$ cat config.mk
export PLATFORM = ihp-sg13g2
export DESIGN_NAME = pipelined_cla_adder
export DESIGN_NICKNAME = d
export VERILOG_FILES = /design/src/rtl/cla_pkg.sv /design/src/rtl/cla_slice.sv /design/src/rtl/pipelined_cla_adder.sv
export SDC_FILE = /design/constraint.sdc
export NUM_CORES = 1
export LEC_CHECK = 0
export BUFFER_PORTS_ARGS = -buffer_cell sg13g2_buf_4
export CORE_ASPECT_RATIO = 1.2
export CORE_MARGIN = 25
export CORE_UTILIZATION = 40
export DETAILED_ROUTE_END_ITERATION = 6
export GPL_TIMING_DRIVEN = 1
export PLACE_DENSITY = 0.71
export SLEW_MARGIN = 20
export SYNTH_ARGS = -nofsm -noshare
export SYNTH_HDL_FRONTEND = slang
export SYNTH_SLANG_ARGS = --single-unit
$ cat constraint.sdc
create_clock -name clk -period 2.25 [get_ports clk]
set_clock_uncertainty 0.1 [all_clocks]
set_input_delay 0.45 -clock clk [delete_from_list [all_inputs] [get_ports clk]]
set_output_delay 0.45 -clock clk [all_outputs]
set_load 0.02 [all_outputs]
$ cat src/rtl/cla_pkg.sv
// Shared helpers for the pipelined CLA adder: stage-count derivation and
// configuration legality.
package cla_pkg;

  // An illegal WIDTH/BLOCK/GROUP mix yields zero stages, so the stage arrays
  // sized by this value fail to elaborate instead of silently misbehaving.
  function automatic int unsigned stages(input int unsigned w, input int unsigned b,
                                         input int unsigned g);
    if (b == 0 || g == 0 || (w % b) != 0 || (b % g) != 0) return 0;
    return w / b;
  endfunction

  function automatic bit cfg_ok(input int unsigned w, input int unsigned b,
                                input int unsigned g);
    return stages(w, b, g) != 0;
  endfunction

endpackage

$ cat src/rtl/cla_slice.sv
// Combinational BLOCK-bit carry look-ahead slice built from GROUP-bit P/G groups;
// also exposes the carry into the MSB for signed-overflow detection.
module cla_slice
  import cla_pkg::*;
#(
  parameter int unsigned BLOCK = 8,
  parameter int unsigned GROUP = 4
) (
  input  logic [BLOCK-1:0] a,
  input  logic [BLOCK-1:0] b,
  input  logic             cin,
  output logic [BLOCK-1:0] sum,
  output logic             cout,
  output logic             cmsb
);
  localparam int unsigned NG = BLOCK / GROUP;

  logic [BLOCK-1:0] p, g;
  logic [NG-1:0]    gp, gg;
  logic [NG:0]      gc;
  logic [BLOCK:0]   c;

  assign p = a ^ b;
  assign g = a & b;

  always_comb begin
    gp = '0;
    gg = '0;
    gc = '0;
    c  = '0;
    // Level 1: group propagate/generate.
    for (int j = 0; j < NG; j++) begin
      gp[j] = 1'b1;
      for (int i = 0; i < GROUP; i++) begin
        gg[j] = g[j*GROUP+i] | (p[j*GROUP+i] & gg[j]);
        gp[j] = gp[j] & p[j*GROUP+i];
      end
    end
    // Level 2: group carries, then bit carries inside each group.
    gc[0] = cin;
    for (int j = 0; j < NG; j++) gc[j+1] = gg[j] | (gp[j] & gc[j]);
    for (int j = 0; j < NG; j++) begin
      c[j*GROUP] = gc[j];
      for (int i = 0; i < GROUP - 1; i++)
        c[j*GROUP+i+1] = g[j*GROUP+i] | (p[j*GROUP+i] & c[j*GROUP+i]);
    end
    c[BLOCK] = gc[NG];
  end

  assign sum  = p ^ c[BLOCK-1:0];
  assign cout = c[BLOCK];
  assign cmsb = c[BLOCK-1];

endmodule

$ cat src/rtl/pipelined_cla_adder.sv
// Pipelined CLA adder/subtractor, one BLOCK-bit slice per stage, valid/ready wrapped.
// Define CLA_SAT_EN for signed saturation of the result on overflow.
module pipelined_cla_adder
  import cla_pkg::*;
#(
  parameter int unsigned WIDTH = 32,
  parameter int unsigned BLOCK = 8,
  parameter int unsigned GROUP = 4
) (
  input  logic             clk,
  input  logic             rst_n,
  input  logic             inp_valid,
  output logic             inp_ready,
  input  logic [WIDTH-1:0] inp_a,
  input  logic [WIDTH-1:0] inp_b,
  input  logic             inp_cin,
  input  logic             inp_sub,
  output logic             out_valid,
  input  logic             out_ready,
  output logic [WIDTH-1:0] out_s,
  output logic             out_cout,
  output logic             out_ovf
);
  localparam int unsigned L = stages(WIDTH, BLOCK, GROUP);

  // a_hi/b_hi skew the unconsumed operand slices; s_lo deskews finished ones.
  typedef struct packed {
    logic             valid;
    logic             carry;
    logic [WIDTH-1:0] a_hi;
    logic [WIDTH-1:0] b_hi;
    logic [WIDTH-1:0] s_lo;
  } stage_t;

  stage_t           stg_q [L];
  logic             ovf_q;
  logic             advance;
  logic [WIDTH-1:0] b_eff;
  logic             cin_eff;
  logic [BLOCK-1:0] sl_a [L];
  logic [BLOCK-1:0] sl_b [L];
  logic [BLOCK-1:0] sl_sum [L];
  logic             sl_cin [L];
  logic             sl_cout [L];
  logic             sl_cmsb [L];
  logic [WIDTH-1:0] s_nx [L];
  logic [WIDTH-1:0] s_fin;
  logic             ovf_nx;

  assign advance   = !stg_q[L-1].valid || out_ready;
  assign inp_ready = advance;
  assign b_eff     = inp_sub ? ~inp_b : inp_b;
  assign cin_eff   = inp_sub | inp_cin;

  for (genvar k = 0; k < L; k++) begin : g_stage
    if (k == 0) begin : g_first
      assign sl_a[k]   = inp_a[BLOCK-1:0];
      assign sl_b[k]   = b_eff[BLOCK-1:0];
      assign sl_cin[k] = cin_eff;
      assign s_nx[k]   = WIDTH'(sl_sum[k]);
    end else begin : g_next
      assign sl_a[k]   = stg_q[k-1].a_hi[k*BLOCK +: BLOCK];
      assign sl_b[k]   = stg_q[k-1].b_hi[k*BLOCK +: BLOCK];
      assign sl_cin[k] = stg_q[k-1].carry;
      // Bits at and above this slice are still zero in s_lo, so OR inserts it.
      assign s_nx[k]   = stg_q[k-1].s_lo | (WIDTH'(sl_sum[k]) << (k*BLOCK));
    end
    cla_slice #(.BLOCK(BLOCK), .GROUP(GROUP)) u_slice (
      .a   (sl_a[k]),
      .b   (sl_b[k]),
      .cin (sl_cin[k]),
      .sum (sl_sum[k]),
      .cout(sl_cout[k]),
      .cmsb(sl_cmsb[k])
    );
  end

  assign ovf_nx = sl_cmsb[L-1] ^ sl_cout[L-1];

  always_comb begin
    s_fin = s_nx[L-1];
`ifdef CLA_SAT_EN
    // Both effective operands share A's sign when overflow occurs.
    if (ovf_nx)
      s_fin = sl_a[L-1][BLOCK-1] ? {1'b1, {(WIDTH-1){1'b0}}} : {1'b0, {(WIDTH-1){1'b1}}};
`endif
  end

  always_ff @(posedge clk or negedge rst_n) begin
    if (!rst_n) begin
      for (int k = 0; k < L; k++) stg_q[k] <= '0;
      ovf_q <= 1'b0;
    end else if (advance) begin
      stg_q[0] <= '{valid: inp_valid, carry: sl_cout[0], a_hi: inp_a, b_hi: b_eff,
                    s_lo: s_nx[0]};
      for (int k = 1; k < L; k++)
        stg_q[k] <= '{valid: stg_q[k-1].valid, carry: sl_cout[k], a_hi: stg_q[k-1].a_hi,
                      b_hi: stg_q[k-1].b_hi, s_lo: s_nx[k]};
      stg_q[L-1].s_lo <= s_fin;
      ovf_q           <= ovf_nx;
    end
  end

  assign out_valid = stg_q[L-1].valid;
  assign out_s     = stg_q[L-1].s_lo;
  assign out_cout  = stg_q[L-1].carry;
  assign out_ovf   = ovf_q;

endmodule

==> metrics, run 1 <==
post-cts sizing count=0; slowest stage delay, CP=about 0.26 ns; leakage=1.46 uW; total grt overflow=0; largest family of logic cells by synthesized area=multiplexers; Metal3 wire len=11.3 mm; core area=0.0405 mm^2; num rows=58; first-pass GRT wire length=41.6 mm; largest net degree at the start of global routing=17; worst hold start=inp_a[28]; VDD IR max=5730 uV; WL Metal2=15.1 mm; Final period util=80.1%; dpl cells=between 900 and 1,000; Mapped Nets=920; most common cell after layout, fill and taps aside=dfrbpq_1; total power=between 10,000 and 15,000 uW; Yosys reg bits=185; hold_buf cts=0; clock sinks=185; max-fanout violation count=1; Setup crit end kind=flip-flop; worst slack, placed=around 0.29 ns; Critical Path Source Type=flip-flop; final setup violation count=0; drt pass-1 iters=4; die span in y=273 um; Max Fclk=555 MHz; fillers=2,252; initial antenna violation count=0; Hold Path Cell Cnt=2; FF-to-FF setup slack=0.45 ns; failing checks=fanout limit; Final ANT Viol Nets=0; fraction of layout cells with a size suffix above 1=16.4%; Max Buffers Root-to-Sink=3; worst slew pin tran=0.323 ns; Die Area=0.0643 mm^2; Ys Warns=1; most frequent cells in the layout=dfrbpq_1, mux2_1, buf_4; Port-buffer cells=105; final hold violation count=0; CP Class=flip-flop to flip-flop; worst reg2reg path depth=8; Yosys top cell area share=54.8%; area leader, netlist=dfrbpq_1; Mapped Area=between 0.015 and 0.02 mm^2; ANT cells=0; WL final=26.7 mm; vias per cell=approximately 6.0; worst hold margin=0.170 ns; family with the most delay on the worst path=compound AO/OA/AOI/OAI gates; Critical-path top delay cell=a221oi_1; post-synthesis mux area share=13.1%; gr usage total=about 5.6%; clk slew on worst S/H paths=0.03 ns; Cell Pwr Density=~700 mW/mm^2; status=finished with violations; Critical R2R Launch=sl_b[1]; xor/xnor share of the synthesized area=under 10%; IO Pins=106; highest metal used=Metal4; Starting Density=40.8%; detailed-route DRC error count=0; WP buf/inv=0; worst-path cell chain=or2_1, a221oi_1, nor4_2, nor4_2, nor3_1, o21ai_1, mux2_1, o21ai_1; CTS tree=built; syn_area_per_cell=between 15 and 20 um^2; vias in the first global route=6,257; crit path DAT=between 1.5 and 2 ns; Netlist cell types=30; FF-to-FF End=out_ovf; Worst Hold Path EP=stg_q[386]; total of max-cap violations=0; GPL Wtd Cong=around 0.50; min-delay worst type=primary input to flip-flop; placed wire-length estimate=around 21 mm; Final Non-Filler Cells=1,003; data required time of the critical path=2.39 ns; Root Driver=buf_8; post-synthesis cell count=850; sequential area share after synthesis=between 50% and 60%; Area contributors post-synth=dfrbpq_1, mux2_1, xnor2_1; nets=~1,100; Area Growth Syn to Fin=18.0%; Worst-Skew Late Latency=between 0.3 and 0.4 ns; CTS H-Tree Depth=5; simple-gate share of the synthesized area=around 11%; Compound-Gate Fraction of Synth Area=7.84%; WL Metal4=293 um; RSZ-0062 raised after global routing=false; Worst slew margin=between 80% and 90%; post-route setup slack=approximately 0.45 ns; Post-CTS Setup Repair Bufs=0; setup tns final=0 ns; CTS Buf Count=49; wire per inst=about 27 um; crit-path max FO=8; count of final max-slew check failures=0; Period minus WS final=1.80 ns; vias=5,990; Die X-Extent=~240 um; n_taps=0; initial DRC count=268
-- state kept, by name, summed over array words and instances, names as in the netlist --
signal and cells:
out_cout 1, out_ovf 1, out_s 32, out_valid 1, sl_a 24, sl_b 24
sl_cin 3, stg_q 99
-- synthesized netlist by cell type --
master	n
a21o_1	6
a21oi_1	34
a221oi_1	10
a22oi_1	8
and2_1	14
and3_1	1
and4_1	2
buf_1	88
buf_2	3
buf_4	7
dfrbpq_1	185
inv_1	18
inv_4	1
mux2_1	119
nand2_1	66
nand2b_1	10
nand3_1	6
nand3b_1	4
nand4_1	2
nor2_1	34
nor2b_1	3
nor3_1	16
nor4_1	7
nor4_2	4
o21ai_1	75
or2_1	23
or3_1	10
or4_1	4
xnor2_1	66
xor2_1	24
-- stage by stage --
stage / utilization [%] / area [um^2]
after CTS: 48.2 / 19500
after global placement: 44.4 / 18000
after detailed placement: 44.4 / 18000
final: 48.2 / 19500
after floorplan: - / 16500
after global routing: 48.2 / 19500
-- metal layers --
layer / global-route usage, % / vias up
Metal5: 0 / -
Metal4: 0 / 0
Metal3: 8.61 / 61
Metal2: 14.5 / 2615
Metal1: - / 3314
-- layout make-up --
cell class / instances / area, um^2 / share of cell area [%]
flip-flops and latches: 185 / 9060 / 46.4
multi-input cells: 548 / 6600 / 33.8
repair buffers: 195 / 2210 / 11.3
clock buffers: 49 / 1500 / 7.70
clock inverters: 7 / 38.1 / 0.195
inverters: 19 / 109 / 0.558
-- worst max-delay path by stage --
| stage | from | endpoint | slack [ns] | cells after the start |
|---|---|---|---|---|
| after global routing | sl_b[1] | out_ovf | 0.32 | 8 |
| after CTS | sl_b[1] | out_ovf | 0.45 | 8 |
| after global placement | inp_a[0] | stg_q[301] | 0.32 | 9 |
| final | sl_b[1] | out_ovf | 0.45 | 8 |
| after detailed placement | inp_a[0] | stg_q[301] | 0.29 | 9 |
| after floorplan | inp_a[0] | stg_q[301] | 0.50 | 10 |
-- kinds of logic after synthesis --
kind of cell              count (synthesis)
and+or+nand+nor                         206
muxes                                   119
buffers and inverters                   117
AOI/OAI and AO/OA                       133
DFF                                     185
xor gates and xnor gates                 90
-- power by group --
group | internal [uW] | total (uW) | switching [uW]
Combinational | 1910 | 3420 | 1510
Sequential | 6420 | 7100 | 684
Clock | 2120 | 3110 | 997
Total | 10500 | 13600 | 3190
No activity file was read; power rests on OpenSTA's default activity.
==> run 2: changes to the inputs <==
--- a/config.mk
+++ b/config.mk
@@ -5,13 +5,14 @@
 export SDC_FILE = /design/constraint.sdc
 export NUM_CORES = 1
 export LEC_CHECK = 0
+export ABC_AREA = 1
 export BUFFER_PORTS_ARGS = -buffer_cell sg13g2_buf_4
 export CORE_ASPECT_RATIO = 1.2
 export CORE_MARGIN = 25
 export CORE_UTILIZATION = 40
 export DETAILED_ROUTE_END_ITERATION = 6
 export GPL_TIMING_DRIVEN = 1
-export PLACE_DENSITY = 0.71
+export PLACE_DENSITY = 0.72
 export SLEW_MARGIN = 20
 export SYNTH_ARGS = -nofsm -noshare
 export SYNTH_HDL_FRONTEND = slang
==> constraint.sdc (replaced) <==
create_clock -name clk -period 1.7 [get_ports clk]
set_clock_uncertainty 0.1 [all_clocks]
set_input_delay 0.34 -clock clk [delete_from_list [all_inputs] [get_ports clk]]
set_output_delay 0.34 -clock clk [all_outputs]
set_load 0.02 [all_outputs]
==> run 2 against run 1 <==
The run still ends with fanout limit unresolved. Worst setup slack worse by 0.32 ns. Design area down 3.9%. Largest power group unchanged. Critical endpoint is now sl_cin[1]. Die area down 6.1%. Cell count up 2.2%. Sequential power up 28%.
==> metrics, run 2 <==
Int Pwr=13,300 uW (+28%); Multi-input gate area=0.00543 mm^2 (-18%); max-fanout violation count=1 (unchanged); WL final=24.8 mm (-7.1%); GPL Wtd Cong=0.496 (-1.1%); Yosys reg bits=185 (unchanged); sw frac=23.4% (+0.045 points); Reg with most FFs=stg_q; leakage=1.32 uW (-9.7%); Mapped Area=0.0153 mm^2 (-7.6%); n_taps=0 (unchanged); vias=5,567 (-7.1%); Die Area=0.0603 mm^2 (-6.1%); Clock power frac=23.7% (+0.9 points); total of max-cap violations=0 (unchanged); post-route setup slack=0.126 ns (-0.321 ns); total power=17,400 uW (+28%); most common cell after layout, fill and taps aside=dfrbpq_1; CTS H-Tree Depth=5 (unchanged); post-layout util=49.9% (+1.7 points); Worst slew margin=89.7% (+2.6 points); status=finished with violations; Max Buffers Root-to-Sink=3 (unchanged); core area=0.0376 mm^2 (-7.2%); Most Crowded Layer GR=Metal2; family with the most delay on the worst path=simple AND/OR/NAND/NOR gates; largest net degree at the start of global routing=17 (unchanged); combinational group share of total power=24.1% (-1.0 points); die span in y=264 um (-3.2%); Area contributors post-synth=dfrbpq_1, mux2_1, nand2_1; CP Class=flip-flop to flip-flop; vias in the first global route=5,962 (-4.7%); final setup violation count=0 (unchanged); Netlist cell types=25 (-17%); worst slack, placed=-0.0111 ns (-0.299 ns); wire per inst=24.2 um (-9.0%); data required time of the critical path=1.85 ns (-0.54 ns); count of final max-slew check failures=0 (unchanged); CTS tree=built; IO Pins=106 (unchanged); clk slew on worst S/H paths=0.03 ns (about the same); VDD IR max=9160 uV (+60%); syn_area_per_cell=18.7 um^2 (-4.1%); dpl cells=965 (+1.9%); storage element area=0.00907 mm^2 (about the same); sequential area share after synthesis=59.3% (+4.5 points); Final Non-Filler Cells=1,025 (+2.2%); fraction of layout cells with a size suffix above 1=21.2% (+4.8 points); Area Growth Syn to Fin=22.8%; min-delay worst type=primary input to flip-flop; post-synthesis cell count=819 (-3.6%); Mapped Nets=889 (-3.4%); GR Layer Usage Metal2=14.4% (-0.18 points); Starting Density=40.6% (-0.19 points); setup tns final=0 ns (unchanged); drt pass-1 iters=4 (unchanged); Root Driver=buf_8; CTS Buf Count=49 (unchanged); Critical Path Source Type=flip-flop; fillers=2,085 (-7.4%); Cell Pwr Density=927 mW/mm^2 (+33%); Final period util=92.6% (+12 points); final hold violation count=0 (unchanged); gr usage total=5.62% (-0.011 points); Die X-Extent=228 um (-3.1%); Setup crit end kind=flip-flop; Psw=4070 uW (+28%); placed wire-length estimate=19.5 mm (-7.2%); slowest stage delay, CP=0.20 ns (-0.06 ns); Flop pwr share=52.3% (+0.2 points); Port-buffer cells=105 (unchanged); Worst-Skew Late Latency=0.38 ns (about the same); failing checks=fanout limit; ys flop type=dfrbpq_1; Ys Warns=1 (unchanged); Max Fclk=635 MHz (+15%); Most common cell on crit path=nand2_2; ANT cells=0 (unchanged); nets=1,090 (+2.1%); WP buf/inv=0 (unchanged); most frequent cell after synthesis=dfrbpq_1; clock sinks=185 (unchanged); worst slew pin tran=0.257 ns (-0.0657 ns); initial DRC count=224 (-16%); Largest register FFs=99 (unchanged); num rows=56 (-3.4%); Period minus WS final=1.57 ns (-0.229 ns); area leader, netlist=dfrbpq_1; vias per cell=5.43 (-9.1%); first-pass GRT wire length=39.0 mm (-6.1%); total grt overflow=0 (unchanged); initial antenna violation count=0 (unchanged); crit path DAT=1.73 ns (-0.22 ns); synth cell count leaders=dfrbpq_1, nand2_1, o21ai_1, buf_1, nor2_1; FF-to-FF setup slack=0.13 ns (-0.32 ns); most frequent cells in the layout=dfrbpq_1, nand2_1, buf_4; Metal4 usage=0% (unchanged); Final ANT Viol Nets=0 (unchanged); detailed-route DRC error count=0 (unchanged); Metal3 Resource Use GR=8.70% (+0.094 points); Yosys top cell area share=59.3% (+4.5 points); crit-path max FO=3 (-5); worst-path cell chain=xor2_1, nand2_1, o21ai_1, nand2_1, o21ai_1, nand2_1, nand2_2, nand2_2, nand2_2, nand2_2, nand2_2, nand2_2, nand2_2, nand2_2, nand2_1, nand2_2, nand2_1, nand2_1, nand2_1; Critical-path top delay cell=dfrbpq_1
==> run 2: power by group through the flow <==
stage | logic [uW] | registers, uW | clock network (uW)
final | 4190 | 9100 | 4120
after global placement | 4070 | 9120 | 0
after CTS | 4190 | 9130 | 4180
after global routing | 4670 | 9270 | 4370
after detailed placement | 4170 | 9160 | 0
after floorplan | 3010 | 8920 | 0
==> run 2: logic make-up (layout without fill, tap and decap cells) <==
logic type / count (synthesis) / in the layout / synth area share [%]
compound gates: 133 / 133 / 7.99
xor+xnor: 84 / 84 / 7.98
buf+inv: 117 / 323 / 5.22
flops: 185 / 185 / 59.3
mux: 55 / 55 / 6.53
simple gates: 245 / 245 / 13.0
==> run 2: tightest hold or removal path: stages <==
cell and delay, ns:
buf_4 0.06, nor2_1 0.06, a21oi_1 0.03
==> run 2: worst paths after layout <==
check	start	depth (start not counted)	to
setup / recovery	sl_b[16]	19	sl_cin[1]
hold / removal	inp_a[25]	3	stg_q[383]
setup reg to reg	sl_b[16]	19	sl_cin[1]
hold reg to reg	stg_q[104]	2	stg_q[104]
max in group asynchronous	rst_n	4	out_s[30]
min in group asynchronous	rst_n	2	out_s[0]
==> run 2: metrics by stage <==
step | instance area, um^2 | hold slack, ns
finish | 18800 | 0.0429
global route | 18800 | 0.00693
CTS | 18700 | 0.0163
detailed placement | 17200 | 0.183
global placement | 17200 | 0.177
floorplan | 15300 | 0.166
==> run 2: cell type report <==
class | count | area share (%)
Clock inverter | 7 | 0.203
Inverter | 46 | 1.34
Timing Repair Buffer | 221 | 13.2
Multi-Input combinational cell | 517 | 29.0
Clock buffer | 49 | 8.02
Sequential cell | 185 | 48.3
==> run 2: what timing repair did <==
item / 4_1_cts / 5_1_grt
setup endpoints to repair: 0 / 5
resized for setup: 0 / 7
setup buffers: 0 / 4
hold buffers: 0 / 0
==> run 2: routing by layer <==
layer,part of all wire (%),wire (um),vias to the layer above
Metal5,0,0,-
Metal4,0.63,157,0
Metal3,42,10300,27
Metal2,58,14300,2364
Metal1,-,-,3176
